===== config.mk =====
export PLATFORM = asap7
export DESIGN_NAME = zorro_autoconfig
export DESIGN_NICKNAME = d
export VERILOG_FILES = /design/src/rtl/zorro_ac_pkg.sv /design/src/rtl/zorro_ac_nibble_rom.sv /design/src/rtl/zorro_autoconfig.sv
export SDC_FILE = /design/constraint.sdc
export NUM_CORES = 1
export LEC_CHECK = 0
export BUFFER_PORTS_ARGS = -buffer_cell BUFx2_ASAP7_75t_R
export CAP_MARGIN = 40
export CORE_MARGIN = 1.5
export CORE_UTILIZATION = 40
export CORNER = TC
export CTS_CLUSTER_DIAMETER = 20
export CTS_CLUSTER_SIZE = 28
export DETAILED_ROUTE_END_ITERATION = 8
export PLACE_DENSITY = 0.7
export SYNTH_ARGS = -nofsm -noshare
export SYNTH_HDL_FRONTEND = slang
export SYNTH_SLANG_ARGS = --single-unit

===== constraint.sdc =====
# times in ps, capacitances in fF
create_clock -name CLKCPU -period 210 [get_ports CLKCPU]
set_clock_uncertainty 10 [all_clocks]
set_input_delay 42 -clock CLKCPU [delete_from_list [all_inputs] [get_ports CLKCPU]]
set_output_delay 42 -clock CLKCPU [all_outputs]
set_load 2 [all_outputs]

===== src/rtl/zorro_ac_pkg.sv =====
// Shared types and constants for the Zorro II AutoConfig responder.
package zorro_ac_pkg;

  typedef enum logic [1:0] {
    S_RAM  = 2'd0,
    S_IDE  = 2'd1,
    S_DONE = 2'd2
  } state_e;

  localparam logic [7:0] CFG_PAGE    = 8'hE8;
  localparam logic [7:0] ER_TYPE_IDE = 8'hD1;
  localparam logic [7:0] ER_TYPE_RAM = 8'hE0;

  localparam logic [6:0] OFF_ER_HI   = 7'h00;
  localparam logic [6:0] OFF_ER_LO   = 7'h02;
  localparam logic [6:0] OFF_RSV_HI  = 7'h40;
  localparam logic [6:0] OFF_RSV_LO  = 7'h42;
  localparam logic [6:0] OFF_BASE_HI = 7'h48;
  localparam logic [6:0] OFF_BASE_LO = 7'h4A;
  localparam logic [6:0] OFF_SHUTUP  = 7'h4C;

  function automatic state_e next_board(input state_e s);
    case (s)
      S_RAM:   return S_IDE;
      default: return S_DONE;
    endcase
  endfunction

  // Nibble i of v, counting from the most significant nibble.
  function automatic logic [3:0] nib16(input logic [15:0] v, input logic [1:0] i);
    logic [15:0] s;
    s = v << {i, 2'b00};
    return s[15:12];
  endfunction

  function automatic logic [3:0] nib32(input logic [31:0] v, input logic [2:0] i);
    logic [31:0] s;
    s = v << {i, 2'b00};
    return s[31:28];
  endfunction

endpackage


===== src/rtl/zorro_ac_nibble_rom.sv =====
// Combinational config-space contents for one board, including the
// inversion rule (only er_type and the $40/$42 pair read back true).
module zorro_ac_nibble_rom
  import zorro_ac_pkg::*;
#(
  parameter logic [15:0] MANUF_ID    = 16'h082C,
  parameter logic [7:0]  IDE_PRODUCT = 8'h06,
  parameter logic [7:0]  RAM_PRODUCT = 8'h07,
  parameter logic [31:0] SERIAL      = 32'h0000_0001,
  parameter logic [15:0] IDE_ROM_VEC = 16'h0000
) (
  input  logic       is_ram,
  input  logic [6:0] offset,
  output logic [3:0] nibble
);

  logic [7:0]  er_type;
  logic [7:0]  product;
  logic [15:0] rom_vec;
  logic [2:0]  ser_idx;
  logic [3:0]  raw;
  logic        invert;

  assign er_type = is_ram ? ER_TYPE_RAM : ER_TYPE_IDE;
  assign product = is_ram ? RAM_PRODUCT : IDE_PRODUCT;
  assign rom_vec = is_ram ? 16'h0000 : IDE_ROM_VEC;
  assign ser_idx = 3'(offset[6:1] - 6'd12);

  always_comb begin
    raw    = 4'h0;
    invert = 1'b1;
    case (offset)
      OFF_ER_HI: begin raw = er_type[7:4]; invert = 1'b0; end
      OFF_ER_LO: begin raw = er_type[3:0]; invert = 1'b0; end
      OFF_RSV_HI, OFF_RSV_LO: invert = 1'b0;
      7'h04: raw = product[7:4];
      7'h06: raw = product[3:0];
      7'h10, 7'h12, 7'h14, 7'h16: raw = nib16(MANUF_ID, offset[2:1]);
      7'h18, 7'h1A, 7'h1C, 7'h1E,
      7'h20, 7'h22, 7'h24, 7'h26: raw = nib32(SERIAL, ser_idx);
      7'h28, 7'h2A, 7'h2C, 7'h2E: raw = nib16(rom_vec, offset[2:1]);
      default: raw = 4'h0;
    endcase
    nibble = invert ? ~raw : raw;
  end

endmodule


===== src/rtl/zorro_autoconfig.sv =====
// Zorro II AutoConfig responder: IDE board, plus a Fast RAM board presented
// first when FASTRAM_EN is defined.
module zorro_autoconfig
  import zorro_ac_pkg::*;
#(
  parameter logic [15:0] MANUF_ID    = 16'h082C,
  parameter logic [7:0]  IDE_PRODUCT = 8'h06,
  parameter logic [7:0]  RAM_PRODUCT = 8'h07,
  parameter logic [31:0] SERIAL      = 32'h0000_0001,
  parameter logic [15:0] IDE_ROM_VEC = 16'h0000
) (
  input  logic       CLKCPU,
  input  logic       RESET_n,
  input  logic [7:0] A_HIGH,
  input  logic [5:0] A_LOW,
  input  logic       RW_n,
  input  logic       AS_CPU_n,
  input  logic [3:0] D_IN,
  input  logic       CFGIN_n,
  output logic [3:0] D_OUT,
  output logic       D_OE_n,
  output logic       CFG_DTACK_n,
  output logic       CFGOUT_n,
  output logic [7:0] BASE_IDE,
  output logic       IDE_CONFIGURED_n,
  output logic [7:0] BASE_RAM,
  output logic       RAM_CONFIGURED_n
);

`ifdef FASTRAM_EN
  localparam state_e RESET_STATE = S_RAM;
`else
  localparam state_e RESET_STATE = S_IDE;
`endif

  state_e     state_q, state_d;
  logic [3:0] d_out_q, d_out_d;
  logic       d_oe_n_q, d_oe_n_d;
  logic       dtack_n_q, dtack_n_d;
  logic       cfgout_n_q, cfgout_n_d;
  logic [7:0] base_ide_q, base_ide_d;
  logic       ide_cfg_n_q, ide_cfg_n_d;
  logic [3:0] base_lo_q, base_lo_d;
  logic       wr_seen_q, wr_seen_d;
  logic       cyc_q, cyc_d;
`ifdef FASTRAM_EN
  logic [7:0] base_ram_q, base_ram_d;
  logic       ram_cfg_n_q, ram_cfg_n_d;
`endif

  logic [6:0] offset;
  logic [3:0] rom_nibble;
  logic       cfg_hit;
  logic       wr_fire;

  assign offset  = {A_LOW, 1'b0};
  assign cfg_hit = !CFGIN_n && (state_q != S_DONE) && (A_HIGH == CFG_PAGE) && !AS_CPU_n;
  assign wr_fire = cfg_hit && !RW_n && !wr_seen_q;

  zorro_ac_nibble_rom #(
    .MANUF_ID   (MANUF_ID),
    .IDE_PRODUCT(IDE_PRODUCT),
    .RAM_PRODUCT(RAM_PRODUCT),
    .SERIAL     (SERIAL),
    .IDE_ROM_VEC(IDE_ROM_VEC)
  ) u_rom (
    .is_ram(state_q == S_RAM),
    .offset(offset),
    .nibble(rom_nibble)
  );

  always_comb begin
    state_d     = state_q;
    base_ide_d  = base_ide_q;
    ide_cfg_n_d = ide_cfg_n_q;
    base_lo_d   = base_lo_q;
`ifdef FASTRAM_EN
    base_ram_d  = base_ram_q;
    ram_cfg_n_d = ram_cfg_n_q;
`endif
    d_oe_n_d  = !(cfg_hit && RW_n);
    d_out_d   = (cfg_hit && RW_n) ? rom_nibble : d_out_q;
    // cyc stays set after a state-advancing write so DTACK still completes the cycle.
    cyc_d     = !AS_CPU_n && (cyc_q || cfg_hit);
    dtack_n_d = !(cyc_q && !AS_CPU_n);
    wr_seen_d = !AS_CPU_n && (wr_seen_q || wr_fire);

    if (wr_fire) begin
      case (offset)
        OFF_BASE_LO: base_lo_d = D_IN;
        OFF_BASE_HI: begin
`ifdef FASTRAM_EN
          if (state_q == S_RAM) begin
            base_ram_d  = {D_IN, base_lo_q};
            ram_cfg_n_d = 1'b0;
          end else
`endif
          begin
            base_ide_d  = {D_IN, base_lo_q};
            ide_cfg_n_d = 1'b0;
          end
          state_d = next_board(state_q);
        end
        OFF_SHUTUP: state_d = next_board(state_q);
        default: ;
      endcase
    end

    cfgout_n_d = (state_d == S_DONE) ? 1'b0 : cfgout_n_q;
  end

  always_ff @(posedge CLKCPU or negedge RESET_n) begin
    if (!RESET_n) begin
      state_q     <= RESET_STATE;
      d_out_q     <= 4'h0;
      d_oe_n_q    <= 1'b1;
      dtack_n_q   <= 1'b1;
      cfgout_n_q  <= 1'b1;
      base_ide_q  <= 8'h00;
      ide_cfg_n_q <= 1'b1;
      base_lo_q   <= 4'h0;
      wr_seen_q   <= 1'b0;
      cyc_q       <= 1'b0;
    end else begin
      state_q     <= state_d;
      d_out_q     <= d_out_d;
      d_oe_n_q    <= d_oe_n_d;
      dtack_n_q   <= dtack_n_d;
      cfgout_n_q  <= cfgout_n_d;
      base_ide_q  <= base_ide_d;
      ide_cfg_n_q <= ide_cfg_n_d;
      base_lo_q   <= base_lo_d;
      wr_seen_q   <= wr_seen_d;
      cyc_q       <= cyc_d;
    end
  end

`ifdef FASTRAM_EN
  always_ff @(posedge CLKCPU or negedge RESET_n) begin
    if (!RESET_n) begin
      base_ram_q  <= 8'h00;
      ram_cfg_n_q <= 1'b1;
    end else begin
      base_ram_q  <= base_ram_d;
      ram_cfg_n_q <= ram_cfg_n_d;
    end
  end

  assign BASE_RAM         = base_ram_q;
  assign RAM_CONFIGURED_n = ram_cfg_n_q;
`else
  assign BASE_RAM         = 8'h00;
  assign RAM_CONFIGURED_n = 1'b1;
`endif

  assign D_OUT            = d_out_q;
  assign D_OE_n           = d_oe_n_q;
  assign CFG_DTACK_n      = dtack_n_q;
  assign CFGOUT_n         = cfgout_n_q;
  assign BASE_IDE         = base_ide_q;
  assign IDE_CONFIGURED_n = ide_cfg_n_q;

endmodule


==> metrics.md, run 1 <==
| Metric | Value |
|---|---|
| Outcome | complete, but fails checks |
| Violations in the final reports | negative setup slack |
| Floorplan Core Area | approximately 47 µm² |
| Hold path cells | 3 |
| HPWL reported at the end of detailed placement | about 350 µm |
| Count of buffers inserted at the top-level ports | 38 |
| Cell types with the largest area share after synthesis | DFFASRHQNx1 46%, OA21x2 9.8%, INVx1 7.3% |
| Class of the tightest hold or removal check | in -> reg |
| Clock latency on the worst-skew pair | 49 ps |
| Worst slack after detailed placement | -42.3 ps |
| Cell area after technology mapping | 19.9 µm² |
| H-tree depth | 1 |
| I/O pin total | 48 |
| Height of the die | just over 10 µm |
| R2R depth | 6 |
| WL per Instance | 1.44 µm |
| Cells along the critical path | INVx1 > AO211x2 > OR3x2 > BUFx6f > OR2x2 > OA21x2 |
| Post-synthesis sequential element count | 24 |
| Cell taking the most area after synthesis | DFFASRHQNx1 |
| Endpoints failing hold | 0 |
| Share of layout cells above drive strength 1 | between 40 and 50% |
| Max Clk Rate | between 4000 and 5000 MHz |
| Clock power frac | 31.1% |
| Setup-failing EPs final | 22 |
| Synth Instances | around 150 |
| Effective utilization at floorplan | a little over two fifths |
| Endpoint required time on the critical path | 248 ps |
| Period minus WS final | ~240 ps |
| Post-route DRC | 0 |
| Switch share | between 30% and 40% |
| VDD IR-drop max | 2190 µV |
| Maximum number of pins on one net before global-route repair | 15 |
| Cts bufs inserted | 3 |
| Number of global-route vias before repair | between 1500 and 2000 |
| Sw Pwr | between 0.06 and 0.07 mW |
| Arrival time at the worst endpoint | 276 ps |
| Type of origin of the critical path | register |
| Count of different cell masters after synthesis | 24 |
| First-pass iteration count of the detailed router | 2 |
| Part of the Yosys area used for sequential elements | 45.7% |
| Leakage | roughly 26 nW |
| Yosys warns | 1 |
| Number of sinks on the clock net | 24 |
| Maximum capacitance violations | 0 |
| Combinational share of power | around a fifth |
| Final design instance area without fill | 28.9 µm² |
| Number of antenna-violating nets in the routed design | 0 |
| Highest net fanout along the worst path | 6 |
| Clock-pin transition on the worst setup and hold timing paths | ~40 ps |
| Delay contributed by the slowest stage of the critical path | roughly 66 ps |
| Width of the die | 10.1 µm |
| Clock root buffer | BUFx2 |
| Number of antenna repair diodes | 0 |
| Number of pins exceeding their max-slew limit in the final report | 0 |
| Area fraction of the dominant cell type after synthesis | approximately 46% |
| Die area | 101 µm² |
| Routed wire length | approximately 440 µm |
| Signed area change from the synthesized netlist to the final layout | 45.2% |
| Global-route total usage across every layer | 5.42% |
| First-pass GRT wire length | ~700 µm |
| Gpl congestion | 0.501 |
| P per Cell Area | roughly 6400 mW/mm² |
| Std-Cell Rows | 25 |
| Total number of vias | roughly 1600 |
| Crit end category | register |
| CP max-delay cell | DFFASRHQNx1 |
| Number of DRC markers in iteration 0 | 24 |
| Setup TNS after final layout | -455 ps |
| Crit Path Category | reg -> reg |
| RSZ-0062 raised after global routing | true |
| Post-synthesis average cell area | between 0.1 and 0.15 µm² |
| Detail-routed via count per cell | approximately 5.4 |
| Final period util | 113% |
| Final global-route overflow total | 0 |
| Max-slew headroom at the worst pin | approximately four fifths |
| Hold slack final | roughly 2.2 ps |
| TritonCTS clock tree | done |
| Slew at the pin closest to its max-slew limit | 66.2 ps |
| Instance area at placement | 26.4 µm² |
| Part of the total power dissipated in sequential elements | 48.3% |
| Cell internal pwr | 0.124 mW |
| Design Power | roughly 0.18 mW |
| Final Net Count | roughly 280 |
| Maximum buffer depth of the clock tree | 2 |
| Final setup slack of the worst path | -28.1 ps |
==> cell usage after synthesis <==
master,instances
AND2x2,2
AND3x1,4
AND4x1,2
AND4x2,3
AND5x1,1
AO211x2,1
AO21x1,8
BUFx2,10
BUFx6f,3
DFFASRHQNx1,24
INVx1,33
INVx4,1
NAND2x1,6
NOR2x1,3
NOR3x1,2
OA21x2,19
OAI21x1,5
OR2x2,5
OR3x1,11
OR3x2,1
OR4x1,5
OR4x2,2
TIEHIx1,1
TIELOx1,1
==> layout by cell type (no fill, tap or decap), types with 2 or more instances in the layout <==
cell and n:
OR2x2 5, INVx1 33, AND4x2 3, AO21x1 8, TIEHIx1 25, NAND2x1 5, OR4x2 3, AND2x2 2
DFFASRHQNx1 24, AND3x1 4, BUFx2 41, BUFx6f 4, BUFx3 38, TIELOx1 8, AND4x1 2, OA21x2 19
NOR2x1 3, OAI21x1 5, OR3x1 11, OR4x1 4
==> power by group through the flow <==
stage                     clock (mW)  sequential, mW  combinational, mW
final                         0.0575          0.0892             0.0381
after global placement             0          0.0928             0.0350
after CTS                     0.0591          0.0892             0.0377
after floorplan                    0          0.0928             0.0173
after detailed placement           0          0.0928             0.0350
after global routing          0.0626          0.0892             0.0404
==> per-layer routing <==
| layer | global-route usage, % | wire [µm] | part of all wire [%] |
|---|---|---|---|
| M2 | 11.7 | 153 | 35 |
| M3 | 10.2 | 199 | 45 |
| M6 | 0 | 0 | 0 |
| M4 | 1.95 | 60 | 14 |
| M5 | 2.64 | 27 | 6.1 |
| M7 | 0 | 0 | 0 |
==> registers in the layout, summed over array words and instances, names as in the netlist <==
register	cells
wr_seen_q	1
cyc_q	1
D_OUT	4
base_lo_q	4
CFGOUT_n	1
BASE_IDE	8
state_q	2
CFG_DTACK_n	1
D_OE_n	1
IDE_CONFIGURED_n	1
==> per-stage QoR <==
step,std cells,utilization (%)
after global placement,281,55.7
after global routing,305,61.0
after detailed placement,281,55.7
after floorplan,184,-
final,305,61.0
after CTS,298,59.5
==> critical path: cells and delay by family (launching register included) <==
kind,cells,cell delay [ps]
DFF,1,66
and+or+nand+nor,2,70
AOI/OAI and AO/OA,2,54
buffers and inverters,2,36
==> cell type report <==
cell class | count | area [µm²]
fillers | 273 | 18.5
flip-flops and latches | 24 | 9.10
multi-input cells | 80 | 8.38
repair buffers | 80 | 6.68
inverters | 34 | 1.53
well taps | 50 | 1.46
tie cells | 33 | 1.44
clock buffers | 3 | 0.219
clock inverters | 1 | 0.0729
==> kinds of logic after synthesis <==
| logic type | Yosys count | share of synthesized area (%) |
|---|---|---|
| and+or+nand+nor | 47 | 22.9 |
| buffers and inverters | 47 | 13.6 |
| AOI/OAI and AO/OA | 33 | 17.4 |
| DFF | 24 | 45.7 |
| other | 2 | 0.440 |
==> worst paths after layout <==
| check | from | to | slack (ps) |
|---|---|---|---|
| setup / recovery | state_q[1] | BASE_IDE[7] | -28 |
| hold / removal | AS_CPU_n | wr_seen_q | 2 |
| setup reg to reg | state_q[1] | BASE_IDE[7] | -28 |
| hold reg to reg | cyc_q | CFG_DTACK_n | 53 |
| max in group asynchronous | RESET_n | D_OUT[0] | 115 |
| min in group asynchronous | RESET_n | D_OUT[1] | 11 |
==> what timing repair did <==
| item | CTS | global route |
|---|---|---|
| setup buffers | 5 | 8 |
| resized for setup | 7 | 6 |
| hold buffers | 7 | 0 |
| hold endpoints to repair | 23 | 0 |
| cloned | 1 | 0 |
| setup endpoints to repair | 26 | 33 |
| pin swaps | 15 | 9 |
Note: power is estimated with default switching activity, not from simulation.
==> inputs of run 2 (changes only) <==
--- a/constraint.sdc
+++ b/constraint.sdc
@@ -4,3 +4,3 @@
 set_input_delay 42 -clock CLKCPU [delete_from_list [all_inputs] [get_ports CLKCPU]]
 set_output_delay 42 -clock CLKCPU [all_outputs]
-set_load 2 [all_outputs]
+set_load 0.5 [all_outputs]
==> metrics.md, run 2 (synthesized netlist as in run 1, its figures left out) <==
| Metric | Value |
|---|---|
| Combinational share of power | 19.8% (was 20.6%) |
| Max-slew headroom at the worst pin | 79.2% (was 79.3%) |
| Slew at the pin closest to its max-slew limit | 66.5 ps (was 66.2 ps) |
| First-pass GRT wire length | 703 µm (was 710 µm) |
| Leakage | 25.3 nW (was 26.3 nW) |
| Class of the tightest hold or removal check | in -> reg (unchanged) |
| Part of the total power dissipated in sequential elements | 48.5% (was 48.3%) |
| WL per Instance | 1.43 µm (was 1.44 µm) |
| R2R Setup Slk | -28 ps (about the same) |
| Final core utilization | 60.2% (was 61.0%) |
| Highest net fanout along the worst path | 6 (unchanged) |
| Max Clk Rate | 4200 MHz (about the same) |
| Clock root buffer | BUFx2 (unchanged) |
| Count of buffers inserted at the top-level ports | 38 (unchanged) |
| Non-filler instance count after layout | 302 (was 305) |
| P per Cell Area | 6440 mW/mm² (was 6400 mW/mm²) |
| Arrival time at the worst endpoint | 277 ps (was 276 ps) |
| VDD IR-drop max | 2210 µV (was 2190 µV) |
| Gpl congestion | 0.501 (unchanged) |
| H-tree depth | 1 (unchanged) |
| Detail-routed via count per cell | 5.34 (was 5.39) |
| Signed area change from the synthesized netlist to the final layout | 43.5% (was 45.2%) |
| Total number of vias | 1613 (was 1645) |
| Final global-route overflow total | 0 (unchanged) |
| Violations in the final reports | negative setup slack (unchanged) |
| Launch instance of the worst register-to-register path | state_q[1] (unchanged) |
| Cell internal pwr | 0.124 mW (about the same) |
| Maximum buffer depth of the clock tree | 2 (unchanged) |
| Endpoints failing hold | 0 (unchanged) |
| Cts bufs inserted | 3 (unchanged) |
| Setup-failing EPs final | 22 (unchanged) |
| Number of sinks on the clock net | 24 (unchanged) |
| Number of global-route vias before repair | 1588 (was 1600) |
| Filler cell count | 281 (was 273) |
| Type of origin of the critical path | register (unchanged) |
| Sw Pwr | 0.0603 mW (was 0.0612 mW) |
| First-pass iteration count of the detailed router | 3 (was 2) |
| Effective utilization at floorplan | 42.0% (unchanged) |
| Floorplan Core Area | 47.4 µm² (unchanged) |
| HPWL reported at the end of detailed placement | 350 µm (unchanged) |
| Die area | 101 µm² (unchanged) |
| Number of DRC markers in iteration 0 | 16 (was 24) |
| Launching element of the worst setup path | state_q[1] (unchanged) |
| Switch share | 32.8% (was 33.1%) |
| Most common library cell in the layout ignoring fill and taps | BUFx2 (unchanged) |
| Post-route DRC | 0 (unchanged) |
| Final design instance area without fill | 28.5 µm² (was 28.9 µm²) |
| RSZ-0062 raised after global routing | true (unchanged) |
| Crit end category | register (unchanged) |
| Final Net Count | 276 (was 279) |
| Most frequent cells in the layout | 46 x BUFx2, 33 x INVx1, 30 x BUFx3 (was 41 x BUFx2, 38 x BUFx3, 33 x INVx1) |
| Number of antenna-violating nets in the routed design | 0 (unchanged) |
| Crit Path Category | reg -> reg (unchanged) |
| Clock power frac | 31.7% (was 31.1%) |
| Number of antenna repair diodes | 0 (unchanged) |
| Std-Cell Rows | 25 (unchanged) |
| Clock latency on the worst-skew pair | 49 ps (about the same) |
| Design Power | 0.184 mW (was 0.185 mW) |
| Global-route total usage across every layer | 5.36% (was 5.42%) |
| Width of the die | 10.1 µm (unchanged) |
| Endpoint required time on the critical path | 249 ps (was 248 ps) |
| Share of layout cells above drive strength 1 | 47.2% (was 47.8%) |
| TritonCTS clock tree | done (unchanged) |
| Routed wire length | 433 µm (was 440 µm) |
| Max FFs per register | 8 (unchanged) |
| Final period util | 113% (about the same) |
| Maximum capacitance violations | 0 (unchanged) |
| Maximum number of pins on one net before global-route repair | 15 (unchanged) |
| Outcome | complete, but fails checks (unchanged) |
| Period minus WS final | 238 ps (about the same) |
| Startpoint of the most critical hold path | AS_CPU_n (unchanged) |
| Number of placed instances with taps included | 281 (unchanged) |
| Number of pins exceeding their max-slew limit in the final report | 0 (unchanged) |
| I/O pin total | 48 (unchanged) |
| Clock-pin transition on the worst setup and hold timing paths | 40 ps (about the same) |
| Height of the die | 10.1 µm (unchanged) |
| Final setup slack of the worst path | -27.9 ps (was -28.1 ps) |
| Instance area at placement | 26.4 µm² (unchanged) |
==> run 2: cell count changes in the layout (fill, tap and decap cells not counted), sizes merged <==
cell	before	now
BUF	83	80
==> run 2: final timing paths <==
path,endpoint,cells past startpoint
worst min-delay path,wr_seen_q,3
max in group asynchronous,D_OUT[0],4
worst max register to register,BASE_IDE[7],6
min in group asynchronous,D_OUT[1],3
worst max-delay path,BASE_IDE[7],6
worst min register to register,CFG_DTACK_n,1
==> run 2: power by group through the flow <==
stage	combinational (mW)	clock (mW)	sequential [mW]
2_1_floorplan	0.0156	0	0.0928
3_3_place_gp	0.0334	0	0.0928
3_5_place_dp	0.0334	0	0.0928
4_1_cts	0.0362	0.0591	0.0892
5_1_grt	0.0387	0.0626	0.0892
6_report	0.0365	0.0583	0.0892
==> run 2: per-layer routing <==
metal | routed length (µm) | track usage, % | vias to the layer above
M7 | 0 | 0 | -
M6 | 0 | 0 | 0
M5 | 28 | 2.64 | 0
M4 | 54 | 1.91 | 25
M3 | 192 | 10.1 | 113
M2 | 157 | 11.6 | 823
M1 | - | - | 652
==> run 2: layout make-up <==
| type | count | area [µm²] | area share [%] |
|---|---|---|---|
| Timing Repair Buffer | 77 | 6.34 | 22.2 |
| Multi-Input combinational cell | 80 | 8.38 | 29.4 |
| Tie cell | 33 | 1.44 | 5.06 |
| Tap cell | 50 | 1.46 | 5.11 |
| Inverter | 34 | 1.53 | 5.36 |
| Clock inverter | 1 | 0.0729 | 0.255 |
| Sequential cell | 24 | 9.10 | 31.9 |
| Clock buffer | 3 | 0.219 | 0.766 |
==> run 2: worst max-delay path, cell delays in order (launching register included) <==
cell and delay [ps]:
DFFASRHQNx1 67, INVx1 12, AO211x2 29, OR3x2 44, BUFx6f 25, OR2x2 26
OA21x2 24
==> run 2: repair_timing <==
action,4_1_cts,5_1_grt
endpoints found under the setup margin,24,27
hold buffers,7,0
gates resized for setup,6,2
pin swaps,15,9
gates cloned,1,0
setup buffers,4,6
hold endpoints to repair,23,0
==> run 2: metrics by stage <==
stage	setup slack (ps)	setup TNS, ps	hold slack, ps
5_1_grt	-34.2	-588	0.0777
3_3_place_gp	-40.2	-744	45.9
4_1_cts	-26.2	-451	0.704
3_5_place_dp	-42.3	-782	45.9
6_report	-27.9	-448	1.72
2_1_floorplan	-31.5	-516	5.33
==> inputs of run 3 (changes only) <==
RECOVER_POWER = 100   (was default)
==> metrics.md, run 3 (synthesized netlist as in run 1, its figures left out) <==
| Metric | Value |
|---|---|
| HPWL reported at the end of detailed placement | 350 µm (unchanged) |
| H-tree depth | 1 (unchanged) |
| Max FFs per register | 8 (unchanged) |
| Number of antenna-violating nets in the routed design | 0 (unchanged) |
| Filler cell count | 282 (was 281) |
| Launching element of the worst setup path | state_q[1] (unchanged) |
| Height of the die | 10.1 µm (unchanged) |
| Violations in the final reports | negative setup slack (unchanged) |
| Detail-routed via count per cell | 5.34 (about the same) |
| Routed wire length | 434 µm (was 433 µm) |
| Share of layout cells above drive strength 1 | 47.2% (unchanged) |
| Final design instance area without fill | 28.5 µm² (about the same) |
| Maximum capacitance violations | 0 (unchanged) |
| CP max-delay cell | DFFASRHQNx1 (unchanged) |
| Final Net Count | 276 (unchanged) |
| Number of sinks on the clock net | 24 (unchanged) |
| Clock power frac | 31.8% (was 31.7%) |
| WL per Instance | 1.44 µm (was 1.43 µm) |
| Buffers & Inverters on Critical Path | 2 (unchanged) |
| Type of origin of the critical path | register (unchanged) |
| Combinational share of power | 19.7% (was 19.8%) |
| Die area | 101 µm² (unchanged) |
| Outcome | complete, but fails checks (unchanged) |
| Instance area at placement | 26.4 µm² (unchanged) |
| Number of pins exceeding their max-slew limit in the final report | 0 (unchanged) |
| P per Cell Area | 6450 mW/mm² (was 6440 mW/mm²) |
| Most common library cell in the layout ignoring fill and taps | BUFx2 (unchanged) |
| Highest net fanout along the worst path | 6 (unchanged) |
| Final period util | 114% (was 113%) |
| First-pass iteration count of the detailed router | 3 (unchanged) |
| Slew at the pin closest to its max-slew limit | 66.2 ps (was 66.5 ps) |
| Width of the die | 10.1 µm (unchanged) |
| Maximum buffer depth of the clock tree | 2 (unchanged) |
| Crit path capture | BASE_IDE[7] (unchanged) |
| Levels on crit path | 6 (unchanged) |
| Gpl congestion | 0.501 (unchanged) |
| Cells along the critical path | INVx1 > AO211x2 > OR3x2 > BUFx6f > OR2x2 > OA21x2 (unchanged) |
| Multi-input combinational cell area | 8.38 µm² (unchanged) |
| Endpoints failing hold | 0 (unchanged) |
| Crit Reg-Reg Endpoint | BASE_IDE[7] (unchanged) |
| Arrival time at the worst endpoint | 277 ps (about the same) |
| Clock-pin transition on the worst setup and hold timing paths | 40 ps (about the same) |
| Setup TNS after final layout | -453 ps (was -448 ps) |
| Endpoint required time on the critical path | 249 ps (about the same) |
| Number of global-route vias before repair | 1588 (unchanged) |
| Floorplan Core Area | 47.4 µm² (unchanged) |
| Total number of vias | 1612 (was 1613) |
| R2R Setup Slk | -28 ps (about the same) |
| Sw Pwr | 0.0604 mW (was 0.0603 mW) |
| Setup-failing EPs final | 22 (unchanged) |
| Part of the total power dissipated in sequential elements | 48.5% (about the same) |
| Hold slack final | 1.46 ps (was 1.72 ps) |
| Final setup slack of the worst path | -28.4 ps (was -27.9 ps) |
| RSZ-0062 raised after global routing | true (unchanged) |
| Crit end category | register (unchanged) |
| Period minus WS final | 238 ps (about the same) |
| Most frequent cells in the layout | 47 x BUFx2, 33 x INVx1, 29 x BUFx3 (was 46 x BUFx2, 33 x INVx1, 30 x BUFx3) |
| Worst slack after detailed placement | -42.3 ps (unchanged) |
| Number of antenna repair diodes | 0 (unchanged) |
| Area occupied by registers | 9.10 µm² (unchanged) |
| Delay contributed by the slowest stage of the critical path | 67 ps (about the same) |
| VDD IR-drop max | 2220 µV (was 2210 µV) |
| Global-route total usage across every layer | 5.36% (unchanged) |
| Final global-route overflow total | 0 (unchanged) |
| Clock root buffer | BUFx2 (unchanged) |
| Max-slew headroom at the worst pin | 79.3% (was 79.2%) |
| Crit Path Category | reg -> reg (unchanged) |
| Signed area change from the synthesized netlist to the final layout | 43.5% (about the same) |
| TritonCTS clock tree | done (unchanged) |
| Launch instance of the worst register-to-register path | state_q[1] (unchanged) |
| Post-route DRC | 0 (unchanged) |
| Maximum number of pins on one net before global-route repair | 15 (unchanged) |
| I/O pin total | 48 (unchanged) |
| Switch share | 32.8% (about the same) |
| Effective utilization at floorplan | 42.0% (unchanged) |
| Number of DRC markers in iteration 0 | 24 (was 16) |
| Class of the tightest hold or removal check | in -> reg (unchanged) |
| Clock latency on the worst-skew pair | 49 ps (about the same) |
| Leakage | 25.3 nW (about the same) |
| Std-Cell Rows | 25 (unchanged) |
| Largest delay contributor family on the critical path | simple AND/OR/NAND/NOR gates (unchanged) |
| Cts bufs inserted | 3 (unchanged) |
| Cell internal pwr | 0.124 mW (about the same) |
| Count of buffers inserted at the top-level ports | 38 (unchanged) |
| R2R depth | 6 (unchanged) |
| First-pass GRT wire length | 703 µm (unchanged) |
| Max Clk Rate | 4190 MHz (was 4200 MHz) |
==> run 3: timing repair <==
item | 4_1_cts | 5_1_grt
pin swaps | 15 | 9
setup endpoints to repair | 24 | 27
hold buffers | 7 | 0
gates resized for setup | 6 | 2
cloned | 1 | 0
endpoints found under the hold margin | 23 | 0
setup buffers | 4 | 6
==> run 3: cell type report <==
type / instances / area share, %
Tie cell: 33 / 5.06
Sequential cell: 24 / 31.9
Timing Repair Buffer: 77 / 22.2
Clock buffer: 3 / 0.766
Inverter: 34 / 5.37
Clock inverter: 1 / 0.255
Multi-Input combinational cell: 80 / 29.4
Tap cell: 50 / 5.11
==> run 3: worst min-delay path by stage <==
| stage | from | endpoint | slack (ps) | cells after the start |
|---|---|---|---|---|
| 3_5_place_dp | RESET_n | D_OUT[0] | 46 | 1 |
| 3_3_place_gp | RESET_n | D_OUT[0] | 46 | 1 |
| 6_report | AS_CPU_n | wr_seen_q | 1 | 3 |
| 4_1_cts | AS_CPU_n | wr_seen_q | 0.7 | 3 |
| 2_1_floorplan | RESET_n | CFGOUT_n | 5 | 0 |
| 5_1_grt | AS_CPU_n | wr_seen_q | 0.08 | 3 |
==> run 3: layer usage <==
metal,wire length (µm),share of wire [%],track usage (%),up-vias
M3,193,44,10.1,117
M6,0,0,0,0
M5,28,6.5,2.64,0
M7,0,0,0,-
M2,155,36,11.6,818
M1,-,-,-,652
M4,56,13,1.91,25
==> run 3: tightest hold or removal path, delay by kind of cell <==
family | cells | cell delay, ps
and+or+nand+nor | 1 | 9
buffers and inverters | 2 | 31
==> run 3: power groups by stage <==
stage / combinational, mW / sequential, mW / clock [mW]
global placement: 0.0334 / 0.0928 / 0
global route: 0.0386 / 0.0892 / 0.0626
detailed placement: 0.0334 / 0.0928 / 0
floorplan: 0.0156 / 0.0928 / 0
finish: 0.0363 / 0.0892 / 0.0584
CTS: 0.0362 / 0.0892 / 0.0591
==> run 3: stage by stage <==
step / power, mW / instances / utilization, %
finish: 0.184 / 302 / 60.2
floorplan: 0.108 / 184 / -
CTS: 0.184 / 297 / 59.3
global route: 0.190 / 302 / 60.2
detailed placement: 0.126 / 281 / 55.7
global placement: 0.126 / 281 / 55.7
